==> src/rtl/hol_pkg.sv <==
// Shared constants and encodings for the game datapath: RNG width, arbiter
// state encoding, and LED/state constants used by the game FSM.
package hol_pkg;

  localparam int RAND_W = 8;

  typedef enum logic [1:0] {
    IDLE    = 2'd0,
    STIR    = 2'd1,
    DELIVER = 2'd2
  } rng_arb_state_t;

  localparam int          LED_W    = 8;
  localparam logic [7:0]  LED_OFF  = 8'h00;
  localparam logic [7:0]  LED_WIN  = 8'hFF;
  localparam logic [7:0]  LED_LOSE = 8'h0F;
  localparam logic [7:0]  LED_TIE  = 8'h3C;

  localparam logic [2:0]  GAME_ST_IDLE   = 3'd0;
  localparam logic [2:0]  GAME_ST_DEAL   = 3'd1;
  localparam logic [2:0]  GAME_ST_GUESS  = 3'd2;
  localparam logic [2:0]  GAME_ST_REVEAL = 3'd3;
  localparam logic [2:0]  GAME_ST_RESULT = 3'd4;

endpackage

==> src/rtl/rr_pick.sv <==
// Combinational round-robin picker: first set req bit after last_idx, wrapping.
module rr_pick #(
  parameter int NUM_REQ = 2,
  parameter int IW      = $clog2(NUM_REQ)
) (
  input  logic [NUM_REQ-1:0] req,
  input  logic [IW-1:0]      last_idx,
  output logic [NUM_REQ-1:0] win,
  output logic [IW-1:0]      win_idx,
  output logic               any
);

  logic [IW:0] pos;

  always_comb begin
    win     = '0;
    win_idx = '0;
    any     = 1'b0;
    pos     = '0;
    // Offsets 1..NUM_REQ visit every requester once, ending on last_idx itself.
    for (int unsigned i = 1; i <= NUM_REQ; i++) begin
      pos = {1'b0, last_idx} + (IW+1)'(i);
      if (pos >= (IW+1)'(NUM_REQ))
        pos = pos - (IW+1)'(NUM_REQ);
      if (!any && req[pos[IW-1:0]]) begin
        any                 = 1'b1;
        win[pos[IW-1:0]]    = 1'b1;
        win_idx             = pos[IW-1:0];
      end
    end
  end

endmodule

==> src/rtl/rng_arbiter.sv <==
// Round-robin arbiter sharing one rand_num_gen: stirs the RNG a fixed number
// of cycles per grant, then delivers one registered value with a valid pulse.
module rng_arbiter
  import hol_pkg::*;
#(
  parameter int NUM_REQ       = 2,
  parameter int STIR_CYCLES   = 4,
  parameter int IDLE_FREE_RUN = 1
) (
  input  logic               clk,
  input  logic               reset,
  input  logic [NUM_REQ-1:0] req,
  output logic [NUM_REQ-1:0] gnt,
  output logic [RAND_W-1:0]  rand_out,
  output logic               rand_valid,
  output logic               busy,
  output logic               rng_enb,
  input  logic [RAND_W-1:0]  rng_rand
);

  localparam int CW = $clog2(STIR_CYCLES + 1);
  localparam int IW = $clog2(NUM_REQ);

  rng_arb_state_t      state;
  logic [CW-1:0]       stir_cnt;
  logic [IW-1:0]       last_idx;
  logic [IW-1:0]       cur_idx;
  logic [NUM_REQ-1:0]  win;
  logic [IW-1:0]       win_idx;
  logic                any;

  rr_pick #(
    .NUM_REQ (NUM_REQ),
    .IW      (IW)
  ) u_pick (
    .req      (req),
    .last_idx (last_idx),
    .win      (win),
    .win_idx  (win_idx),
    .any      (any)
  );

  always_ff @(posedge clk) begin
    if (reset) begin
      state      <= IDLE;
      gnt        <= '0;
      rand_out   <= '0;
      rand_valid <= 1'b0;
      stir_cnt   <= '0;
      last_idx   <= IW'(NUM_REQ - 1);
      cur_idx    <= '0;
    end else begin
      case (state)
        IDLE: begin
          if (any) begin
            gnt      <= win;
            cur_idx  <= win_idx;
            stir_cnt <= CW'(STIR_CYCLES - 1);
            state    <= STIR;
          end
        end
        STIR: begin
          if (stir_cnt != '0) begin
            stir_cnt <= stir_cnt - 1'b1;
          end else begin
            rand_out   <= rng_rand;
            rand_valid <= 1'b1;
            state      <= DELIVER;
          end
        end
        DELIVER: begin
          gnt        <= '0;
          rand_valid <= 1'b0;
          last_idx   <= cur_idx;
          state      <= IDLE;
        end
        default: begin
          gnt        <= '0;
          rand_valid <= 1'b0;
          state      <= IDLE;
        end
      endcase
    end
  end

  always_comb begin
    rng_enb = 1'b0;
    case (state)
      IDLE:    rng_enb = (IDLE_FREE_RUN != 0);
      STIR:    rng_enb = 1'b1;
      default: rng_enb = 1'b0;
    endcase
  end

  assign busy = (state != IDLE);

endmodule
==> config.mk <==
export PLATFORM = ihp-sg13g2
export DESIGN_NAME = rng_arbiter
export DESIGN_NICKNAME = d
export VERILOG_FILES = /design/src/rtl/hol_pkg.sv /design/src/rtl/rr_pick.sv /design/src/rtl/rng_arbiter.sv
export SDC_FILE = /design/constraint.sdc
export NUM_CORES = 1
export LEC_CHECK = 0
export BUFFER_PORTS_ARGS = -buffer_cell sg13g2_buf_2
export CAP_MARGIN = 15
export CORE_ASPECT_RATIO = 0.8
export CORE_MARGIN = 22
export CORE_UTILIZATION = 30
export CTS_CLUSTER_SIZE = 7
export DETAILED_ROUTE_END_ITERATION = 6
export SYNTH_ARGS = -nofsm -noshare
export SYNTH_HDL_FRONTEND = slang
export SYNTH_HIERARCHICAL = 1
export SYNTH_SLANG_ARGS = --single-unit
==> constraint.sdc <==
create_clock -name clk -period 1.3 [get_ports clk]
set_clock_uncertainty 0.2 [all_clocks]
set_input_delay 0.065 -clock clk [delete_from_list [all_inputs] [get_ports clk]]
set_output_delay 0.065 -clock clk [all_outputs]
set_load 0.01 [all_outputs]
Yosys cells after proc, flatten, opt, wreduce, memory -nomap -nowiden
Index checks and enable logic that the tools add are counted.
Word-level totals
  bits in registers: 18
  input bits: 12
  output and inout bits: 13
Cells by class
  add/sub/neg operators: 5
  magnitude comparators: 6
  equal/unequal tests: 5
  mux-type cells: 27
  bitwise logic cells: 4
  reductions and logical operators: 15
Operators by type and width (number)
  $mux W1: 14
  $mux W2: 5
  $reduce_and A2 Y1: 5
  $pmux W2 S2: 2
  $mux W3: 2
  $ne A2 B2 Y1 const B: 3
  $pmux W3 S2: 1
  $ge A2 B2 Y1 const B: 2
  $lt A1 B2 Y1 const B: 2
  $reduce_bool A2 Y1: 2
  $logic_and A1 B1 Y1: 3
  $not A1 Y1: 3
  $reduce_and A3 Y1: 1
  $reduce_bool A3 Y1: 1
  $sub A3 B1 Y3 const B: 1
  $add A1 B1 Y2 const B: 1
  $add A1 B2 Y2 const B: 1
  $demux W1 S1: 2
  $eq A2 B1 Y1 const B: 1
  $eq A2 B2 Y1 const B: 1
  $ge A1 B1 Y1 const B: 2
  $logic_not A2 Y1: 1
  $or A2 B2 Y2: 1
  $pmux W1 S2: 1
  3 further kinds: 4

Depth between registers and ports, before layout
Gate-level depths: netlist (run 1).
  word-level depth: 12
  depth in mapped cells: 5
  gate-level depth less buffers: 5

Cells and area by module
The synthesis (run 1) kept the hierarchy.
Modules (own cells, without submodules)
  rng_arbiter: instances 1, cells an instance 85, area an instance 1553.1 um^2, sequential area each 881.8 um^2
  rr_pick: instances 1, cells an instance 6, area an instance 49.0 um^2, sequential area each 0.0 um^2

Least setup slack after synthesis (run 1)
OpenSTA, ideal clock, no wires.
  path kind: register -> register
  from: reg state[0]
  to: reg rand_out[3]
  setup time: 123 ps
  arrival: 675 ps
  slack: 302 ps
  cell stages (with the launch flop): 6
  buffers on the path: 1
  clock period less this slack: 998 ps
  path through: dfrbpq_1 -> nor2b_2 -> and2_1 -> buf_8 -> nand2_2 -> a21oi_2
Between the ends
  word-level cells in the longest chain between the ends: 2
RTL lines
  from (decl): RTL line rng_arbiter.sv:24  | rng_arb_state_t state;
  from (signal assigned): RTL line rng_arbiter.sv:45  | state <= IDLE;
  from (signal assigned): RTL line rng_arbiter.sv:59  | state <= STIR;
  from (signal assigned): RTL line rng_arbiter.sv:68  | state <= DELIVER;
  $eq A2 B1 Y1: RTL line rng_arbiter.sv:53  | case (state)
  $reduce_and A2 Y1 (no line)
  to (signal assigned): RTL line rng_arbiter.sv:66  | rand_out <= rng_rand;
  to (decl): RTL line rng_arbiter.sv:14  | output logic [RAND_W-1:0] rand_out,
No other way between the ends.
A chain may end at the register's enable or synchronous reset.

Worst setup path in the final report (run 1)
  from: in req[1]
  to: reg cur_idx
Between the ends
  word-level cells in the longest chain between the ends: 7
  elaborated cells between the ends (all ways): 11
RTL lines
  from (decl): RTL line rng_arbiter.sv:12  | input logic [NUM_REQ-1:0] req,
  $mux W1 (implied by the code) (2 in a row): RTL line rr_pick.sv:25  | if (!any && req[pos[IW-1:0]]) begin
  $mux W1: RTL line rr_pick.sv:25
  $logic_not A1 Y1: RTL line rr_pick.sv:25
  $logic_and A1 B1 Y1: RTL line rr_pick.sv:25
  $mux W1 *: RTL line rr_pick.sv:25
  via any: RTL line rng_arbiter.sv:30  | logic any;
  $reduce_and A2 Y1 (no line) *
  to (signal assigned): RTL line rng_arbiter.sv:57  | cur_idx <= win_idx;
  to (decl): RTL line rng_arbiter.sv:27  | logic [IW-1:0] cur_idx;
The timed path passes the listed nets; every way through them passes the cells marked *. The select of a mux whose other input is x is not followed.

==> impl_metrics.yaml, run 1 <==
flow_run:
  drv_cap: 0
clocking:
  htree_levels: 2
  clkSinkCount: 18
  cts_setup_buffers: 0
  cts_tree: "done"
  cts_resized: 0
  clockRootBuffer: "buf_4"
  clock_latency_ns: 0.18
  postCtsHoldBufs: 11
  clock_path_buffers: 2
  cts_made_buffers: 5
  clk_pin_slew_ns: 0.04
pwr:
  leakage_nw: 203
  finalPower_mw: 1.34
  ir_drop_v: 0.00294
  power.density_nw_per_um2: 615
routing:
  dr.pass1.iters: 3
  detail-route-antenna-nets: 0
  via_per_inst: 4.85
  wl_per_cell_um: 20.2
  via_count: 727
  routed_wl_um: 3030
  route.detailed.drc: 0
  dr.first_iter.drc_count: 30
worst_setup_path:
  path_buf_inv: 2
  crit_family: "simple AND/OR/NAND/NOR gates"
  cp_max_fo: 6
  path_cells: "dlygate4sd3_1 > buf_2 > or2_1 > nor2b_1 > nand3_1 > a21oi_1"
  critical_path.max_stage_delay_ns: 0.35
  critPathSlowestCell: "dlygate4sd3_1"
  end_kind: "flip-flop"
  critical_path_class: "primary input to flip-flop"
  critPathLaunchType: "primary input"
  cp.required_ns: 1.16
  arrival_ns: 1.02
logic_synthesis:
  syn_area_per_cell_sq_um: 17.6
  syn_inst: 91
  yosys_most_used_dff: "dfrbpq_1"
  seq_area_frac_synth: 0.550
  synth_cell_types: 25
  netlist_area_sq_um: 1600
  ys.warnings.count: 4
  synth_seq_cells: 18
grt:
  antenna_found_initial: 0
  grt.total_usage: 0.0332
  grt-ovfl-total: 0
  grt_pass1_vias: 815
  grt_pass1_wl_um: 4920
  grt_max_degree: 9
finish:
  drive_gt1_frac: 0.327
  nNetsFinal: 162
  n_antenna_cell: 0
  fin_cells: 150
  design_area_sq_um: 2190
  syn_to_final_growth_pct: 36.5
floorplan:
  fp.dieArea_sq_um: 13700
  die_x_um: 126
  num_rows: 17
  die_h_um: 109
  coreArea_sq_um: 5240
  start_util: 0.306
  nWellTaps: 0
  ios: 25
sta:
  layout_setup_ws_ns: 0.141
  tightest_slew_ns: 0.254
  fmax_mhz: 862
  setup_viol: 0
  slew_viol_final: 0
  fin_crit_ns: 1.16
  period_share: 0.892
  fanout_violations: 0
  tns_ns: 0
  maxSlewHeadroom: 0.899
  rsz0062_at_grt: "no"
  finalHoldViolCount: 0
worst_hold_path:
  hp-class: "flip-flop to flip-flop"
place:
  pre_cts_ws_ns: 0.171
  dp_hpwl_um: 2300
  gp_congestion: 0.520
  place_area_sq_um: 1920
  dp.cells: 132
  port_buffers: 24
status:
  status: "completed"
==> layer usage <==
layer	up-vias	global-route usage	routed length [um]
Metal3	0	0.0593	1460
Metal5	-	0	0
Metal2	318	0.0752	1570
Metal4	0	0	0
Metal1	409	-	-
==> sequential cells by signal (all words and copies together), names as in the netlist <==
| register | flops |
|---|---|
| last_idx | 1 |
| state | 2 |
| rand_out | 8 |
| cur_idx | 1 |
| gnt | 2 |
| rand_valid | 1 |
| stir_cnt | 3 |
==> metrics by stage <==
stage	hold WS, ns	util
6_report	0.0949	0.417
2_1_floorplan	-0.0371	-
5_1_grt	0.113	0.417
3_3_place_gp	0.0142	0.367
4_1_cts	0.100	0.417
3_5_place_dp	0.0190	0.367
==> synthesized netlist by cell type, types with 3 or more instances <==
cell	number	share of area
nand2_1	14	0.063
nor3_1	3	0.017
inv_1	3	0.010
a21oi_2	8	0.072
nor2_1	5	0.023
a21oi_1	6	0.034
and2_1	3	0.017
nor2b_1	3	0.017
nand2_2	9	0.061
dfrbpq_1	18	0.55
==> layout by cell type (no fill, tap or decap), drive strengths merged <==
cell type    count
a21oi           14
a221oi           1
a22oi            1
and2             3
buf             33
dfrbpq          18
dlygate4sd3     11
inv              5
nand2           23
nand2b           2
nand3            1
nand3b           2
nor2             5
nor2b            4
nor3             4
o21ai            2
or2              2
tiehi           18
xor2             1
==> cell families after synthesis <==
logic type / count (synthesis) / synth area share
XOR/XNOR: 1 / 0.00906
AND/OR/NAND/NOR: 46 / 0.262
flip-flops: 18 / 0.550
AO/OA/AOI/OAI: 18 / 0.134
other: 1 / 0.00453
buffers and inverters: 7 / 0.0408
==> worst paths after layout <==
check              startpoint     endpoint  slack (ns)  cells after the start
setup / recovery       req[1]      cur_idx        0.14                      6
setup reg to reg  stir_cnt[0]  rand_out[6]        0.16                      4
hold / removal    stir_cnt[2]  stir_cnt[2]        0.09                      2
hold reg to reg   stir_cnt[2]  stir_cnt[2]        0.09                      2
==> power by group <==
group          total (mW)  switching [mW]  internal (mW)
Combinational       0.228           0.119          0.109
Clock               0.268           0.123          0.146
Sequential          0.848          0.0276          0.820
==> worst min-delay path, delay by kind of cell (launching register included) <==
kind | cells | cell delay [ns]
flops | 1 | 0.19
compound gates | 1 | 0.03
simple gates | 1 | 0.04
==> area by class of cell <==
| class | instances | area [sq um] |
|---|---|---|
| fill | 328 | 3060 |
| sequential | 18 | 882 |
| multi-input combinational | 65 | 648 |
| timing repair buffer | 39 | 426 |
| tie | 18 | 131 |
| clock buffer | 5 | 72.6 |
| inverter | 3 | 16.3 |
| clock inverter | 2 | 10.9 |
Power figures use the tool's default switching activity.
==> run 2: changes to the inputs <==
PLACE_DENSITY = 0.56   (was not set)
==> run 2 against run 1 <==
  * Sequential cell count stayed put
  * Wire length hardly changed
  * Global-route usage is 0.12 points lower
  * First-iteration DRC count is 53% higher
  * Core utilization is 0.14 points higher
  * Final cell count is 0.67% higher
  * Cell area is 0.33% higher
  * Clock power is 1% higher
  * Hold slack hardly changed
  * Fmax is 0.32% higher
  * Combinational power is 2% higher
==> impl_metrics.yaml, run 2 (synthesized netlist as in run 1, its figures left out) <==
status:
  status: "completed"
worst_hold_path:
  hp-class: "flip-flop to flip-flop"
floorplan:
  nWellTaps: 0
  ios: 25
  coreArea_sq_um: 5240
  start_util: 0.306
  fp.dieArea_sq_um: 13700
  die_x_um: 126
  num_rows: 17
  die_h_um: 109
sta:
  finalHoldViolCount: 0
  maxSlewHeadroom: 0.893
  fmax_mhz: 865
  slew_viol_final: 0
  period_share: 0.889
  setup_viol: 0
  rsz0062_at_grt: "no"
  tns_ns: 0
  tightest_slew_ns: 0.267
  whs_ns: 0.0944
  fin_crit_ns: 1.16
  fanout_violations: 0
finish:
  largest_reg_flops: 8
  syn_to_final_growth_pct: 36.9
  top_register: "rand_out"
  final_cell_mix: "24 x buf_2, 18 x dfrbpq_1, 18 x tiehi"
  n_antenna_cell: 0
  fin_cells: 151
  final_common_cell: "buf_2"
  reg.largest.list: "rand_out (8), stir_cnt (3)"
  nNetsFinal: 163
  drive_gt1_frac: 0.325
clocking:
  clock_path_buffers: 2
  htree_levels: 2
  clockRootBuffer: "buf_4"
  clkSinkCount: 18
  clk_pin_slew_ns: 0.04
  cts_tree: "done"
  cts_made_buffers: 5
  cts_setup_buffers: 0
  clock_latency_ns: 0.18
grt:
  grt.total_usage: 0.0320
  antenna_found_initial: 0
  grt_pass1_vias: 785
  grt_max_degree: 9
  grt-ovfl-total: 0
  grt_pass1_wl_um: 4770
place:
  gp_congestion: 0.530
  dp_hpwl_um: 2260
  dp.cells: 133
  port_buffers: 24
worst_setup_path:
  critPathSlowestCell: "dlygate4sd3_1"
  arrival_ns: 1.01
  critPathLaunchType: "primary input"
  path_buf_inv: 2
  cp.required_ns: 1.16
  cp_max_fo: 6
  crit_family: "simple AND/OR/NAND/NOR gates"
  end_kind: "flip-flop"
  path_cells: "dlygate4sd3_1 > buf_2 > or2_1 > nor2b_1 > nand3_1 > a21oi_1"
  critical_path.max_stage_delay_ns: 0.34
  critical_path_class: "primary input to flip-flop"
pwr:
  leakage_nw: 201
  ir_drop_v: 0.00587
  power.density_nw_per_um2: 615
  finalPower_mw: 1.35
routing:
  detail-route-antenna-nets: 0
  via_per_inst: 4.75
  via_count: 718
  routed_wl_um: 3030
  dr.first_iter.drc_count: 46
  wl_per_cell_um: 20.1
  route.detailed.drc: 0
  dr.pass1.iters: 4
flow_run:
  drv_cap: 0
## run 2: routing by layer
metal	vias to the layer above	routed length, um	part of all wire	track usage
Metal1	413	-	-	-
Metal2	305	1490	0.49	0.0705
Metal3	0	1540	0.51	0.0588
Metal4	0	0	0	0
Metal5	-	0	0	0
## run 2: cell type report
| class | instances | area, sq um |
|---|---|---|
| Clock buffer | 5 | 72.6 |
| Multi-Input combinational cell | 65 | 648 |
| Inverter | 3 | 16.3 |
| Tie cell | 18 | 131 |
| Timing Repair Buffer | 40 | 434 |
| Clock inverter | 2 | 10.9 |
| Sequential cell | 18 | 882 |
| Fill cell | 330 | 3050 |
## run 2: worst reg2reg max path, delay by kind of cell (launching register included)
kind               cells  stage delay, ns
and+or+nand+nor        3            0.53
AOI/OAI and AO/OA      1            0.06
DFF                    1            0.22
## run 2: final timing paths
path	start	end	slack, ns	cells past startpoint
min	stir_cnt[2]	stir_cnt[2]	0.09	2
min reg2reg	stir_cnt[2]	stir_cnt[2]	0.09	2
max reg2reg	stir_cnt[0]	rand_out[2]	0.16	4
max	req[1]	cur_idx	0.14	6
## run 2: per-stage QoR
step                      area (sq um)  utilization  worst slack [ns]
after floorplan                   1730            -             0.302
after global placement            1930        0.368             0.191
after detailed placement          1930        0.368             0.165
after CTS                         2210        0.421            0.0272
after global routing              2190        0.418            0.0519
final                             2190        0.418             0.144
## run 2: power by group
part | total, mW | internal (mW) | switching (mW)
Clock | 0.272 | 0.146 | 0.127
Sequential | 0.844 | 0.820 | 0.0241
Combinational | 0.232 | 0.110 | 0.121
## run 2: what timing repair did
item	4_1_cts	5_1_grt
endpoints found under the hold margin	13	0
gates resized for setup	0	0
endpoints found under the setup margin	0	2
hold buffers	12	0
==> run 3: changes to the inputs <==
CORE_ASPECT_RATIO = not set   (was 0.8)
PLACE_DENSITY = 0.5   (was 0.56)
==> run 3 against run 2 <==
  * Die area fell by 0.29%
  * Combinational power hardly changed
  * Largest power group unchanged
  * Critical endpoint is now rand_out[7]
  * Fmax is 1.1% higher
  * Sequential share of layout area unchanged
  * Critical path type is now flip-flop to flip-flop
==> impl_metrics.yaml, run 3 (synthesized netlist as in run 1, its figures left out) <==
worst_hold_path:
  hp-class: "flip-flop to flip-flop"
  hold_start: "stir_cnt[2]"
finish:
  nNetsFinal: 163
  final_cell_mix: "24 x buf_2, 18 x dfrbpq_1, 18 x tiehi"
  largest_reg_flops: 8
  n_antenna_cell: 0
  reg.largest.list: "rand_out (8), stir_cnt (3)"
  final_common_cell: "buf_2"
  fin_util: 0.419
  top_register: "rand_out"
  syn_to_final_growth_pct: 36.9
  nFillCells: 334
  drive_gt1_frac: 0.325
routing:
  dr.first_iter.drc_count: 40
  wl_metal2_um: 1590
  wl_metal3_um: 1350
  routed_wl_um: 2950
  via_per_inst: 4.72
  detail-route-antenna-nets: 0
  dr_wl_metal4_um: 10
  dr.pass1.iters: 4
  route.detailed.drc: 0
  wl_per_cell_um: 19.5
  via_count: 713
sta:
  tightest_slew_ns: 0.261
  fmax_mhz: 875
  rsz0062_at_grt: "no"
  fanout_violations: 0
  layout_setup_ws_ns: 0.157
  maxSlewHeadroom: 0.896
  tns_ns: 0
  whs_ns: 0.0918
  finalHoldViolCount: 0
  fin_crit_ns: 1.14
  slew_viol_final: 0
  period_share: 0.879
  setup_viol: 0
clocking:
  htree_levels: 2
  clkSinkCount: 18
  cts_made_buffers: 5
  postCtsHoldBufs: 11
  clk_pin_slew_ns: 0.04
  cts_setup_buffers: 0
  clock_path_buffers: 2
  clock_latency_ns: 0.18
  cts_tree: "done"
  clockRootBuffer: "buf_4"
  cts_resized: 0
floorplan:
  ios: 25
  nWellTaps: 0
  die_x_um: 117
  die_h_um: 117
  coreArea_sq_um: 5240
  fp.dieArea_sq_um: 13700
  num_rows: 19
  start_util: 0.306
pwr:
  power.density_nw_per_um2: 615
  switchingPower_mw: 0.274
  p_sw_frac: 0.203
  power_frac_clock: 0.204
  pwr-share-seq: 0.626
  ir_drop_v: 0.0228
  leakage_nw: 200
  p_comb_frac: 0.170
  p_int_mw: 1.08
worst_setup_path:
  end_kind: "flip-flop"
  worstReg2RegStart: "stir_cnt[0]"
  cp_num_cells: 4
  path_buf_inv: 0
  critical_path.max_stage_delay_ns: 0.29
  critical_path_class: "flip-flop to flip-flop"
  path_cells: "nor3_2 > and2_1 > nand2_2 > a21oi_2"
  rr_worst_depth: 4
  r2r_end: "rand_out[7]"
  cp_max_fo: 8
  arrival_ns: 1.00
  crit_family: "simple AND/OR/NAND/NOR gates"
  reg2reg_slack_ns: 0.16
  critPathLaunchType: "flip-flop"
  crit_start: "stir_cnt[0]"
  cp.required_ns: 1.16
  critPathSlowestCell: "and2_1"
  endpoint: "rand_out[7]"
place:
  gp_congestion: 0.515
  port_buffers: 24
  dp_hpwl_um: 2250
  pre_cts_ws_ns: 0.162
grt:
  grt_max_degree: 9
  grt_pass1_wl_um: 4670
  antenna_found_initial: 0
  grt-ovfl-total: 0
  grt_pass1_vias: 808
  grt.total_usage: 0.0325
flow_run:
  drv_cap: 0
status:
  status: "completed"
-- run 3: cell counts in the layout (fill, tap and decap cells not counted) --
Identical to the previous run, type by type.
-- run 3: worst reg2reg max path, stage by stage (launching register included) --
cell	delay, ns
dfrbpq_1	0.22
nor3_2	0.15
and2_1	0.29
nand2_2	0.10
a21oi_2	0.06
-- run 3: area by class of cell --
type,count,area [sq um],area share
Clock inverter,2,10.9,0.00496
Tie cell,18,131,0.0596
Multi-Input combinational cell,65,648,0.295
Inverter,3,16.3,0.00744
Sequential cell,18,882,0.402
Clock buffer,5,72.6,0.0331
Timing Repair Buffer,40,434,0.198
-- run 3: power groups by stage --
stage	Sequential, mW	Clock [mW]	Combinational (mW)
finish	0.846	0.275	0.230
global placement	0.853	0	0.211
global route	0.851	0.307	0.257
detailed placement	0.855	0	0.213
floorplan	0.860	0	0.139
CTS	0.846	0.286	0.233
-- run 3: worst min path at each step --
stage,end,slack [ns],cells after the start
6_report,stir_cnt[2],0.09,2
5_1_grt,stir_cnt[2],0.11,2
4_1_cts,stir_cnt[2],0.1,2
3_5_place_dp,rand_out[1],0.03,3
3_3_place_gp,rand_out[1],0.03,3
2_1_floorplan,rand_out[0],-0.04,2
-- run 3: metrics by stage --
| stage | power [mW] | area (sq um) | std cells |
|---|---|---|---|
| after global placement | 1.06 | 1930 | 133 |
| after floorplan | 0.999 | 1730 | 108 |
| final | 1.35 | 2190 | 151 |
| after CTS | 1.36 | 2190 | 151 |
| after detailed placement | 1.07 | 1930 | 133 |
| after global routing | 1.41 | 2190 | 151 |
-- run 3: per-layer routing --
layer | share of wire | track usage
Metal5 | 0 | 0
Metal4 | 0.0034 | 0
Metal2 | 0.54 | 0.0772
Metal3 | 0.46 | 0.0555
